**src/rtl/tx_dispatch.sv**
```systemverilog
// rtl/tx_dispatch.sv - router TX stage: pops the flit FIFO, resolves the route, hands the flit to one of five ports
// Optional feature: define TX_DROP_CNT_EN to add the saturating drop_count port.
`ifndef SIZE
`define SIZE 8
`endif
`ifndef BITS_DIR
`define BITS_DIR 3
`endif

module tx_dispatch #(
    parameter int id = -1
) (
    input  logic                 clk,
    input  logic                 reset,
    input  logic                 fifo_empty,
    output logic                 fifo_read,
    input  logic [`SIZE-1:0]     fifo_data_out,
    output logic [`SIZE-1:0]     table_addr,
    input  logic [`BITS_DIR-1:0] table_data,
    output logic [4:0]           fifo_pop_req,
    input  logic [4:0]           fifo_pop_ack,
    output logic [5*`SIZE-1:0]   fifo_pop_data
`ifdef TX_DROP_CNT_EN
    ,
    output logic [7:0]           drop_count
`endif
);

    localparam int W  = `SIZE;
    localparam int BW = `BITS_DIR;
    localparam logic [BW-1:0] NUM_PORTS = BW'(5);

    // -1 is the "unassigned" sentinel; anything lower is a configuration error.
    if (id < -1) begin : g_id_check
        $error("tx_dispatch: id must be >= -1");
    end

    typedef enum logic [2:0] {
        IDLE   = 3'd0,
        POP    = 3'd1,
        LOAD   = 3'd2,
        LOOKUP = 3'd3,
        REQ    = 3'd4,
        REL    = 3'd5
    } state_t;

    state_t          state_q, state_d;
    logic [W-1:0]    flit_q, flit_d;
    logic [BW-1:0]   dir_q, dir_d;
    logic [4:0]      sel_oh;
    logic            ack_hit;
    logic            code_valid;
    logic            drop_evt;

    always_comb begin
        sel_oh = '0;
        for (int k = 0; k < 5; k++) begin
            sel_oh[k] = (dir_q == BW'(k));
        end
    end

    // Only the acknowledge of the selected port matters; the rest are ignored.
    assign ack_hit    = |(fifo_pop_ack & sel_oh);
    assign code_valid = (table_data < NUM_PORTS);
    assign drop_evt   = (state_q == LOOKUP) && !code_valid;

    always_comb begin
        state_d = state_q;
        flit_d  = flit_q;
        dir_d   = dir_q;
        case (state_q)
            IDLE: begin
                if (!fifo_empty) begin
                    state_d = POP;
                end
            end
            POP: begin
                state_d = LOAD;
            end
            LOAD: begin
                flit_d  = fifo_data_out;
                state_d = LOOKUP;
            end
            LOOKUP: begin
                dir_d   = table_data;
                state_d = code_valid ? REQ : IDLE;
            end
            REQ: begin
                if (ack_hit) begin
                    state_d = REL;
                end
            end
            REL: begin
                if (!ack_hit) begin
                    state_d = IDLE;
                end
            end
            default: begin
                state_d = IDLE;
            end
        endcase
    end

    always_ff @(posedge clk) begin
        if (reset) begin
            state_q <= IDLE;
            flit_q  <= '0;
            dir_q   <= '0;
        end else begin
            state_q <= state_d;
            flit_q  <= flit_d;
            dir_q   <= dir_d;
        end
    end

    // Moore outputs: data stays on the selected slice through REQ and REL.
    always_comb begin
        fifo_read     = (state_q == POP);
        table_addr    = flit_q;
        fifo_pop_req  = (state_q == REQ) ? sel_oh : 5'b0;
        fifo_pop_data = '0;
        for (int k = 0; k < 5; k++) begin
            if (((state_q == REQ) || (state_q == REL)) && sel_oh[k]) begin
                fifo_pop_data[k*W +: W] = flit_q;
            end
        end
    end

`ifdef TX_DROP_CNT_EN
    logic [7:0] drop_cnt_q, drop_cnt_d;

    always_comb begin
        drop_cnt_d = drop_cnt_q;
        if (drop_evt && (drop_cnt_q != 8'hFF)) begin
            drop_cnt_d = drop_cnt_q + 8'd1;
        end
    end

    always_ff @(posedge clk) begin
        if (reset) begin
            drop_cnt_q <= '0;
        end else begin
            drop_cnt_q <= drop_cnt_d;
            if (drop_evt) begin
                $display("router %0d: dropped %h", id, flit_q);
            end
        end
    end

    assign drop_count = drop_cnt_q;
`else
    logic unused_drop;
    assign unused_drop = drop_evt;
`endif

endmodule

```
**config.mk**
```make
export PLATFORM = ihp-sg13g2
export DESIGN_NAME = tx_dispatch
export DESIGN_NICKNAME = d
export VERILOG_FILES = /design/src/rtl/tx_dispatch.sv
export SDC_FILE = /design/constraint.sdc
export NUM_CORES = 1
export LEC_CHECK = 0
export BUFFER_PORTS_ARGS = -buffer_cell sg13g2_buf_2
export CAP_MARGIN = 20
export CORE_UTILIZATION = 44
export CTS_CLUSTER_SIZE = 8
export DETAILED_ROUTE_END_ITERATION = 6
export PLACE_DENSITY_LB_ADDON = 0.08
export SLEW_MARGIN = 10
export SYNTH_ARGS = -nofsm -noshare
export SYNTH_HDL_FRONTEND = slang
export SYNTH_SLANG_ARGS = --single-unit
```
**constraint.sdc**
```tcl
create_clock -name clk -period 1.4 [get_ports clk]
set_clock_uncertainty 0.2 [all_clocks]
set_input_delay 0.28 -clock clk [delete_from_list [all_inputs] [get_ports clk]]
set_output_delay 0.28 -clock clk [all_outputs]
set_load 0.01 [all_outputs]
```
* Word-level counts from Yosys, hierarchy flattened
Index checks and enable logic that the tools add are counted.
** Word-level totals
- Register bits :: 14
- Input port bits :: 19
- Word-level logic and storage cells :: 38
** Operators by class
- $lt $le $gt $ge :: 1
- Equal/unequal tests :: 12
- Multiplexer cells :: 11
- Bitwise logic cells :: 1
- Reduce and logical (&&, ||, !) cells :: 10
** Operator list (number)
- $mux W8 :: 5
- $pmux W3 S6 :: 1
- $eq A3 B2 Y1 const B :: 4
- $mux W3 :: 4
- $eq A3 B3 Y1 const B :: 3
- $eq A3 B1 Y1 const B :: 2
- $logic_not A3 Y1 :: 2
- $ne A2 B2 Y1 const B :: 3
- $and A5 B5 Y5 :: 1
- $logic_and A1 B1 Y1 :: 5
- $mux W5 :: 1
- $reduce_or A5 Y1 :: 1
- $lt A3 B3 Y1 const B :: 1
- $reduce_and A3 Y1 :: 1
- $logic_or A1 B1 Y1 :: 1

* Depth between registers and ports, before layout
Gate-level depths: netlist (run 1).
- Depth in word-level cells :: 5
- Gate-level depth with buffers :: 5

* Worst setup path before layout (run 1)
OpenSTA, ideal clock, no wires.
- Path type :: register -> output
- From :: reg dir_q[1]
- To :: out fifo_pop_req[4]
- Data arrival time :: 0.760 ns
- Path slack :: 0.160 ns
- Cell stages (with the launch flop) :: 6
- Path through :: dfrbpq_1 > buf_8 > nor4_1 > and2_1 > buf_2 > nor2b_1
** On the way
- Longest elaborated chain between the ends :: 2
** RTL lines
- start, declared :: RTL line 49 : logic [BW-1:0] dir_q, dir_d;
- start signal, assigned :: RTL line 112 : dir_q <= dir_d;
- $eq A3 B3 Y1 :: RTL line 58 : sel_oh[k] = (dir_q == BW'(k));
- $mux W5 :: RTL line 120 : fifo_pop_req = (state_q == REQ) ? sel_oh : 5'b0;
- end, declared :: RTL line 20 : output logic [4:0] fifo_pop_req,
No other way between the ends.

* Final worst setup path (run 1)
- From :: reg state_q[2]
- To :: out fifo_pop_data[31]
** On the way
- Longest elaborated chain between the ends :: 4
** RTL lines
- start, declared :: RTL line 47 : state_t state_q, state_d;
- start signal, assigned :: RTL line 110 : state_q <= state_d;
- $eq A3 B3 Y1 :: RTL line 123 : if (((state_q == REQ) || (state_q == REL)) && sel_oh[k]) begin
- $logic_or A1 B1 Y1 * :: RTL line 123
- $logic_and A1 B1 Y1 * :: RTL line 123
- $mux W8 * :: RTL line 123
- end, declared :: RTL line 22 : output logic [5*`SIZE-1:0] fifo_pop_data
Every way passes the cells marked *; elsewhere a longest branch is shown, timed or not.

==> results of run 1 <==
[final timing paths]
| check | endpoint | slack [ns] | cells after the start |
|---|---|---|---|
| max | fifo_pop_data[31] | -0.11 | 5 |
| min | table_addr[6] | 0.07 | 3 |
| max reg2reg | table_addr[3] | 0.15 | 6 |
| min reg2reg | table_addr[4] | 0.18 | 2 |
[cell type report]
type,count,area [sq um],share of cell area (%)
Multi-Input combinational cell,106,1040,37.9
Timing Repair Buffer,94,875,31.8
Sequential cell,14,695,25.3
Tie cell,14,102,3.70
Clock buffer,3,27.2,0.991
Inverter,1,7.26,0.264
[registers in the layout, indices dropped and copies added (netlist names)]
| signal | flops |
|---|---|
| dir_q | 3 |
| state_q | 3 |
| table_addr | 8 |
[cells by family after synthesis]
family,count (synthesis),synth area share [%]
compound gates,14,7.70
buf+inv,6,3.91
flops,14,38.9
mux,4,4.21
other cells,1,0.411
simple gates,88,44.9
[metrics by stage]
| stage | instance area [sq um] | worst slack, ns | hold slack, ns |
|---|---|---|---|
| final | 2750 | -0.113 | 0.0739 |
| after floorplan | 1860 | 0.160 | 0.133 |
| after detailed placement | 2550 | 0.0105 | 0.163 |
| after global routing | 2750 | -0.193 | 0.0612 |
| after global placement | 2550 | 0.0370 | 0.151 |
| after CTS | 2670 | -0.0930 | 0.0690 |
[what timing repair did]
action,CTS,global route
pin swaps,5,5
resized for setup,9,12
setup buffers,8,3
endpoints found under the setup margin,44,46
gates cloned,0,0
[layer usage]
layer / vias to the layer above / routed length (microns)
Metal1: 620 / -
Metal2: 550 / 2930
Metal3: 19 / 2600
Metal4: 0 / 81
Metal5: - / 0
[worst min-delay path: cells and delay by family]
kind,cells,cell delay [ns]
buf+inv,1,0.06
compound gates,1,0.05
simple gates,1,0.03
[where the power goes]
part | switching (mW) | internal (mW)
Sequential | 0.0196 | 0.561
Combinational | 0.0469 | 0.0448
Clock | 0.0734 | 0.0431
Total | 0.140 | 0.649
[layout by cell type (no fill, tap or decap)]
| cell type | n |
|---|---|
| buf_1 | 15 |
| nor2b_2 | 2 |
| and2_2 | 1 |
| a221oi_1 | 1 |
| nor2b_1 | 8 |
| nor2_2 | 1 |
| nor3_2 | 3 |
| buf_4 | 1 |
| nand2_1 | 18 |
| nand2b_2 | 2 |
| nand3b_1 | 1 |
| nand2b_1 | 2 |
| a22oi_1 | 2 |
| buf_2 | 78 |
| tiehi | 14 |
| nand3_1 | 1 |
| nor4_2 | 2 |
| and2_1 | 42 |
| a21oi_1 | 10 |
| mux2_2 | 1 |
| dfrbpq_2 | 5 |
| nor2_1 | 4 |
| mux2_1 | 3 |
| nor3_1 | 1 |
| buf_8 | 3 |
| dfrbpq_1 | 9 |
| o21ai_1 | 1 |
| inv_2 | 1 |
==> impl_metrics.ini, run 1 <==
[outcome]
status = finished with violations
violations = setup timing

[cts]
cts_tree = built
clockBufferDepth = 2
cts_made_buffers = 3
ctsRootBufferMaster = buf_2
clk-insertion-delay-late_ns = 0.17
cts_hold_buf = 0
htreeDepth = 1
cts_sinks = 14
path_clk_slew_ns = 0.07

[synthesis]
ys_top_cells_by_area = dfrbpq_1 39%, and2_1 22%, nand2_1 7.4%
synth_top_cells_by_count = 43 x and2_1, 18 x nand2_1, 14 x dfrbpq_1
yosysSeqAreaShare_pct = 38.9
yosysWarnings = 1
synth_area_sq_mm = 0.00177
yosys.cell_types.count = 25
synth_ff_type = dfrbpq_1
synth-seq-cells = 14
syn_avg_cell_area_sq_um = 13.9
yosys.cell_count.top_type = and2_1
synth_top_area_share_pct = 38.9
synth_cells = 127
yosysTopAreaCell = dfrbpq_1

[grt]
grt_first_pass_wirelength_microns = 8270
grt_pass1_vias = 1214
metal2_usage_pct = 20.1
antenna_found_initial = 0
grt_usage_pct = 7.83
grt.metal3_usage_pct = 12.2
gr-total-overflow = 0
grtUsagemetal4_pct = 0
grt_max_degree = 9
top_usage_layer = Metal2

[cells_and_area]
final_cells = 232
fillerInstances = 194
diodes = 0
final_core_utilization_pct = 72.2
syn2layout_area_growth_pct = 55.6
drive_gt1_share_pct = 43.1
fin_nets = 253

[setup_path]
cp-end-kind = output port
critPathLaunch = state_q[2]
cp.required_ns = 0.92
critical_path.most_common_cell = buf_2
crit_arrival_ns = 1.03
path_cells = nand3b_1, buf_2, nor2_2, and2_1, buf_2
cp_num_buf_inv = 2
worstSetupPathType = reg -> out
crit_family = simple AND/OR/NAND/NOR gates
cp_slowest_cell = dfrbpq_2
start_kind = flop
reg2reg_from = state_q[2]
max_stage_delay_ns = 0.23
critPathMaxFanout = 8

[sta]
fin_setup_tns_ns = -2.65
setup_ws_ns = -0.113
setup_viol = 41
max_freq_mhz = 661
worst_pin_slew_ns = 0.201
final-hold-violation-count = 0
min_period_ns = 1.51
rsz0062_at_grt = yes
post-route-period-util_pct = 108
max_slew_margin_pct = 92.0
drv_fanout = 0
maxSlewViolCount = 0

[detailed_routing]
drc = 0
viasPerCell = 5.13
via_count = 1189
dr.pass1.iters = 4
ant_nets = 0
drt_wl_total_microns = 5610
drt-initial-drc-count = 64
wl_per_cell_microns = 24.2

[placed_design]
placed_cells = 218
place_congestion = 0.476
port_buffers = 72
hpwl_microns = 4400

[pwr]
p_per_area_mw_per_mm2 = 287
p_leak_nw = 83.8
vdd_drop_max_mv = 5.00
p_total_mw = 0.789

[min_path]
min_path_type = in -> reg
min_from = fifo_data_out[6]

[die]
die_x_microns = 98.3
io_pins = 73
core_sq_mm = 0.00380
row_count = 16
start_util_pct = 46.4
die_area_sq_mm = 0.00967
fp.dieH_microns = 98.3
n_tap_cell = 0

[job]
maxCapViolations = 0
No activity file was read; power rests on OpenSTA's default activity.
==> inputs of run 2 (changes only) <==
--- a/config.mk
+++ b/config.mk
@@ -7,9 +7,10 @@
 export LEC_CHECK = 0
 export BUFFER_PORTS_ARGS = -buffer_cell sg13g2_buf_2
 export CAP_MARGIN = 20
-export CORE_UTILIZATION = 44
+export CORE_AREA = 18 18 81 84
 export CTS_CLUSTER_SIZE = 8
 export DETAILED_ROUTE_END_ITERATION = 6
+export DIE_AREA = 0 0 99 102
 export PLACE_DENSITY_LB_ADDON = 0.08
 export SLEW_MARGIN = 10
 export SYNTH_ARGS = -nofsm -noshare
==> constraint.sdc (replaced) <==
create_clock -name clk -period 1.85 [get_ports clk]
set_clock_uncertainty 0.2 [all_clocks]
set_input_delay 0.37 -clock clk [delete_from_list [all_inputs] [get_ports clk]]
set_output_delay 0.37 -clock clk [all_outputs]
set_load 0.01 [all_outputs]
==> impl_metrics.ini, run 2 (same netlist as run 1, synthesis figures left out) <==
[setup_path]
critPathMaxFanout = 8
ff2ff_path_depth = 4
regToRegSetupSlack_ns = 0.59
crit_arrival_ns = 1.19
start_kind = flop
cp.required_ns = 1.28
reg2reg_from = state_q[0]
cp-end-kind = output port
worstSetupPathType = reg -> out
worstReg2RegEnd = state_q[2]

[job]
maxCapViolations = 0

[placed_design]
hpwl_microns = 4190
postPlaceCellArea_sq_mm = 0.00250
port_buffers = 72
place_ws_ns = 0.242
place_congestion = 0.512

[detailed_routing]
metal2_length_microns = 2750
dr.pass1.iters = 4
dr_wl_metal4_microns = 93
drt-initial-drc-count = 78
via_count = 1112
wl_per_cell_microns = 22.9
drt_wl_total_microns = 5130
highest_layer = Metal4
drc = 0
ant_nets = 0
metal3_wirelength_microns = 2280
viasPerCell = 4.96

[cts]
cts_sinks = 14
path_clk_slew_ns = 0.08
clockBufferDepth = 2
htreeDepth = 1
cts_made_buffers = 3
clk-insertion-delay-late_ns = 0.18
ctsRootBufferMaster = buf_2
cts_hold_buf = 0
cts_tree = built

[pwr]
vdd_drop_max_mv = 4.00
p_leak_nw = 103
p_per_area_mw_per_mm2 = 230

[die]
start_util_pct = 44.0
row_count = 17
fp.dieH_microns = 102
core_sq_mm = 0.00401
n_tap_cell = 0
io_pins = 73
die_x_microns = 99
die_area_sq_mm = 0.0101

[min_path]
min_from = fifo_data_out[3]
min_path_type = in -> reg
hold_depth = 3
min_to = table_addr[3]

[grt]
grt_usage_pct = 6.71
gr-total-overflow = 0
antenna_found_initial = 0
grt_first_pass_wirelength_microns = 7390
grt_max_degree = 9
grt_pass1_vias = 1059

[cells_and_area]
syn2layout_area_growth_pct = 46.8
final_cell_area_sq_mm = 0.00259
diodes = 0
fin_nets = 245
mostFrequentLayoutCells = 76 x buf_2, 43 x and2_1, 18 x nand2_1, 14 x dfrbpq_1, 14 x tiehi
drive_gt1_share_pct = 36.6
final_core_utilization_pct = 64.6
final_common_cell = buf_2
largest_reg_flops = 8

[sta]
fin_setup_tns_ns = 0
worst_pin_slew_ns = 0.239
final-hold-violation-count = 0
setup_viol = 0
min_period_ns = 1.76
post-route-period-util_pct = 95.3
max_slew_margin_pct = 90.5
maxSlewViolCount = 0
drv_fanout = 0
max_freq_mhz = 567
setup_ws_ns = 0.0865
timing.hold.ws_ns = 0.148

[outcome]
status = finished clean
run 2: cell count changes in the layout (fill, tap and decap cells not counted), sizes merged:
cell,change
buf,-8
run 2: timing repair:
action / 4_1_cts / 5_1_grt
gates resized for setup: 0 / 1
endpoints found under the hold margin: 0 / 0
setup buffers: 0 / 7
endpoints found under the setup margin: 0 / 14
run 2: worst max path at each step:
stage	from	end	slack (ns)	cells after the start
floorplan	dir_q[1]	fifo_pop_req[4]	0.52	5
global placement	dir_q[1]	fifo_pop_req[2]	0.29	5
detailed placement	dir_q[1]	fifo_pop_req[2]	0.24	5
CTS	dir_q[1]	fifo_pop_req[2]	0.02	5
global route	dir_q[1]	fifo_pop_req[2]	-0.01	5
finish	dir_q[1]	fifo_pop_req[2]	0.09	5
run 2: layer usage:
layer   global-route usage, %  vias up
Metal2                   17.3      490
Metal4                      0        0
Metal1                      -      603
Metal3                   10.2       19
Metal5                      0        -
run 2: layout make-up:
type / count / area, sq um
Multi-Input combinational cell: 106 / 1010
Inverter: 1 / 5.44
Clock buffer: 3 / 27.2
Sequential cell: 14 / 686
Timing Repair Buffer: 86 / 757
Fill cell: 219 / 1420
Tie cell: 14 / 102
run 2: worst max-delay path, cell delays in order (launching register included):
cell      delay [ns]
dfrbpq_1        0.31
nand3b_1        0.19
nor3_2          0.15
buf_1           0.15
nor2b_1         0.12
buf_2           0.10
run 2: through the flow:
stage | std cells | total power, mW
2_1_floorplan | 140 | 0.479
3_3_place_gp | 214 | 0.508
3_5_place_dp | 214 | 0.510
4_1_cts | 217 | 0.597
5_1_grt | 224 | 0.618
6_report | 224 | 0.596
run 2: where the power goes:
part           total [mW]  internal [mW]  switching, mW
clock network      0.0961         0.0328         0.0632
logic              0.0642         0.0307         0.0335
registers           0.436          0.422         0.0140
==> inputs of run 3 (changes only) <==
--- a/config.mk
+++ b/config.mk
@@ -11,7 +11,7 @@
 export CTS_CLUSTER_SIZE = 8
 export DETAILED_ROUTE_END_ITERATION = 6
 export DIE_AREA = 0 0 99 102
-export PLACE_DENSITY_LB_ADDON = 0.08
+export PLACE_DENSITY = 0.83
 export SLEW_MARGIN = 10
 export SYNTH_ARGS = -nofsm -noshare
 export SYNTH_HDL_FRONTEND = slang
==> impl_metrics.ini, run 3 (same netlist as run 1, synthesis figures left out) <==
[setup_path]
worstReg2RegEnd = table_addr[4]
reg2reg_from = state_q[0]
critPathMaxFanout = 6
cp-end-kind = output port
worstSetupPathType = reg -> out
cp.required_ns = 1.28
crit_arrival_ns = 1.17
ff2ff_path_depth = 5
start_kind = flop
regToRegSetupSlack_ns = 0.61

[placed_design]
hpwl_microns = 4480
port_buffers = 72
postPlaceCellArea_sq_mm = 0.00250
placed_cells = 214
place_congestion = 0.528

[sta]
maxSlewViolCount = 0
worst_pin_slew_ns = 0.233
rsz0062_at_grt = no
final-hold-violation-count = 0
min_period_ns = 1.74
post-route-period-util_pct = 94.0
fin_setup_tns_ns = 0
drv_fanout = 0
max_freq_mhz = 575
setup_viol = 0
max_slew_margin_pct = 90.7
timing.hold.ws_ns = 0.142

[die]
fp.dieH_microns = 102
n_tap_cell = 0
start_util_pct = 44.0
die_x_microns = 99
io_pins = 73
row_count = 17
die_area_sq_mm = 0.0101
core_sq_mm = 0.00401

[cts]
cts_made_buffers = 3
cts_sinks = 14
cts_tree = built
htreeDepth = 1
path_clk_slew_ns = 0.09
clockBufferDepth = 2
ctsRootBufferMaster = buf_2
cts_hold_buf = 0
clk-insertion-delay-late_ns = 0.18

[detailed_routing]
ant_nets = 0
dr.pass1.iters = 4
drc = 0
via_count = 1128
drt-initial-drc-count = 80
viasPerCell = 5.17
drt_wl_total_microns = 5260
wl_per_cell_microns = 24.1

[cells_and_area]
final_cells = 218
syn2layout_area_growth_pct = 44.0
mostFrequentLayoutCells = 76 x buf_2, 43 x and2_1, 18 x nand2_1, 14 x tiehi, 11 x dfrbpq_1
drive_gt1_share_pct = 38.5
final_common_cell = buf_2
fin_nets = 239
largest_reg_flops = 8
final_cell_area_sq_mm = 0.00254
diodes = 0

[job]
maxCapViolations = 0

[min_path]
min_to = dir_q[0]
hold_depth = 2
min_path_type = in -> reg
min_from = reset

[grt]
grt_max_degree = 9
grt_first_pass_wirelength_microns = 7790
antenna_found_initial = 0
gr-total-overflow = 0
grt_usage_pct = 7.09
grt_pass1_vias = 1073

[pwr]
vdd_drop_max_mv = 2.05
p_leak_nw = 103
p_per_area_mw_per_mm2 = 235

[outcome]
status = finished clean
[run 3: changes by cell type in the layout (fill, tap and decap cells not counted)]
cell	previous run	this run
nor4_2	2	1
buf_1	13	7
nor4_1	0	1
dfrbpq_1	14	11
dfrbpq_2	0	3
[run 3: worst max-delay path, cell delays in order (launching register included)]
cell and delay (ns):
dfrbpq_1 0.24, nor4_1 0.22, and2_1 0.18, buf_1 0.13, nor2b_1 0.12, buf_2 0.10
[run 3: repair_timing]
| action | in CTS | in global routing |
|---|---|---|
| resized for setup | 0 | 4 |
| endpoints found under the setup margin | 0 | 19 |
| setup buffers | 0 | 1 |
[run 3: metal layers]
metal	share of wire (%)	GRT usage [%]	routed length, microns
Metal2	58	20.0	3060
Metal3	41	9.48	2160
Metal4	0.80	0	42
Metal5	0	0	0
[run 3: worst max path at each step]
stage,from,to,slack (ns)
5_1_grt,state_q[1],fifo_pop_req[4],0.007
6_report,state_q[1],fifo_pop_req[4],0.11
3_3_place_gp,dir_q[1],fifo_pop_req[2],0.30
3_5_place_dp,dir_q[1],fifo_pop_req[2],0.25
2_1_floorplan,dir_q[1],fifo_pop_req[4],0.52
4_1_cts,dir_q[1],fifo_pop_req[2],0.03
[run 3: through the flow]
| stage | util [%] | worst slack [ns] | power [mW] |
|---|---|---|---|
| global placement | 62.4 | 0.299 | 0.508 |
| CTS | 63.0 | 0.0288 | 0.599 |
| finish | 63.4 | 0.111 | 0.598 |
| detailed placement | 62.4 | 0.248 | 0.510 |
| floorplan | - | 0.520 | 0.479 |
| global route | 63.4 | 0.00732 | 0.619 |
[run 3: power by group]
group	internal, mW	total, mW	switching [mW]
sequential	0.422	0.436	0.0141
combinational	0.0303	0.0637	0.0334
clock	0.0329	0.0976	0.0646
total	0.486	0.598	0.112
[run 3: final cells by class]
class | instances | area (sq um)
inverter | 1 | 5.44
multi-input combinational | 106 | 1000
clock buffer | 3 | 27.2
timing repair buffer | 80 | 713
tie | 14 | 102
fill | 245 | 1470
sequential | 14 | 691
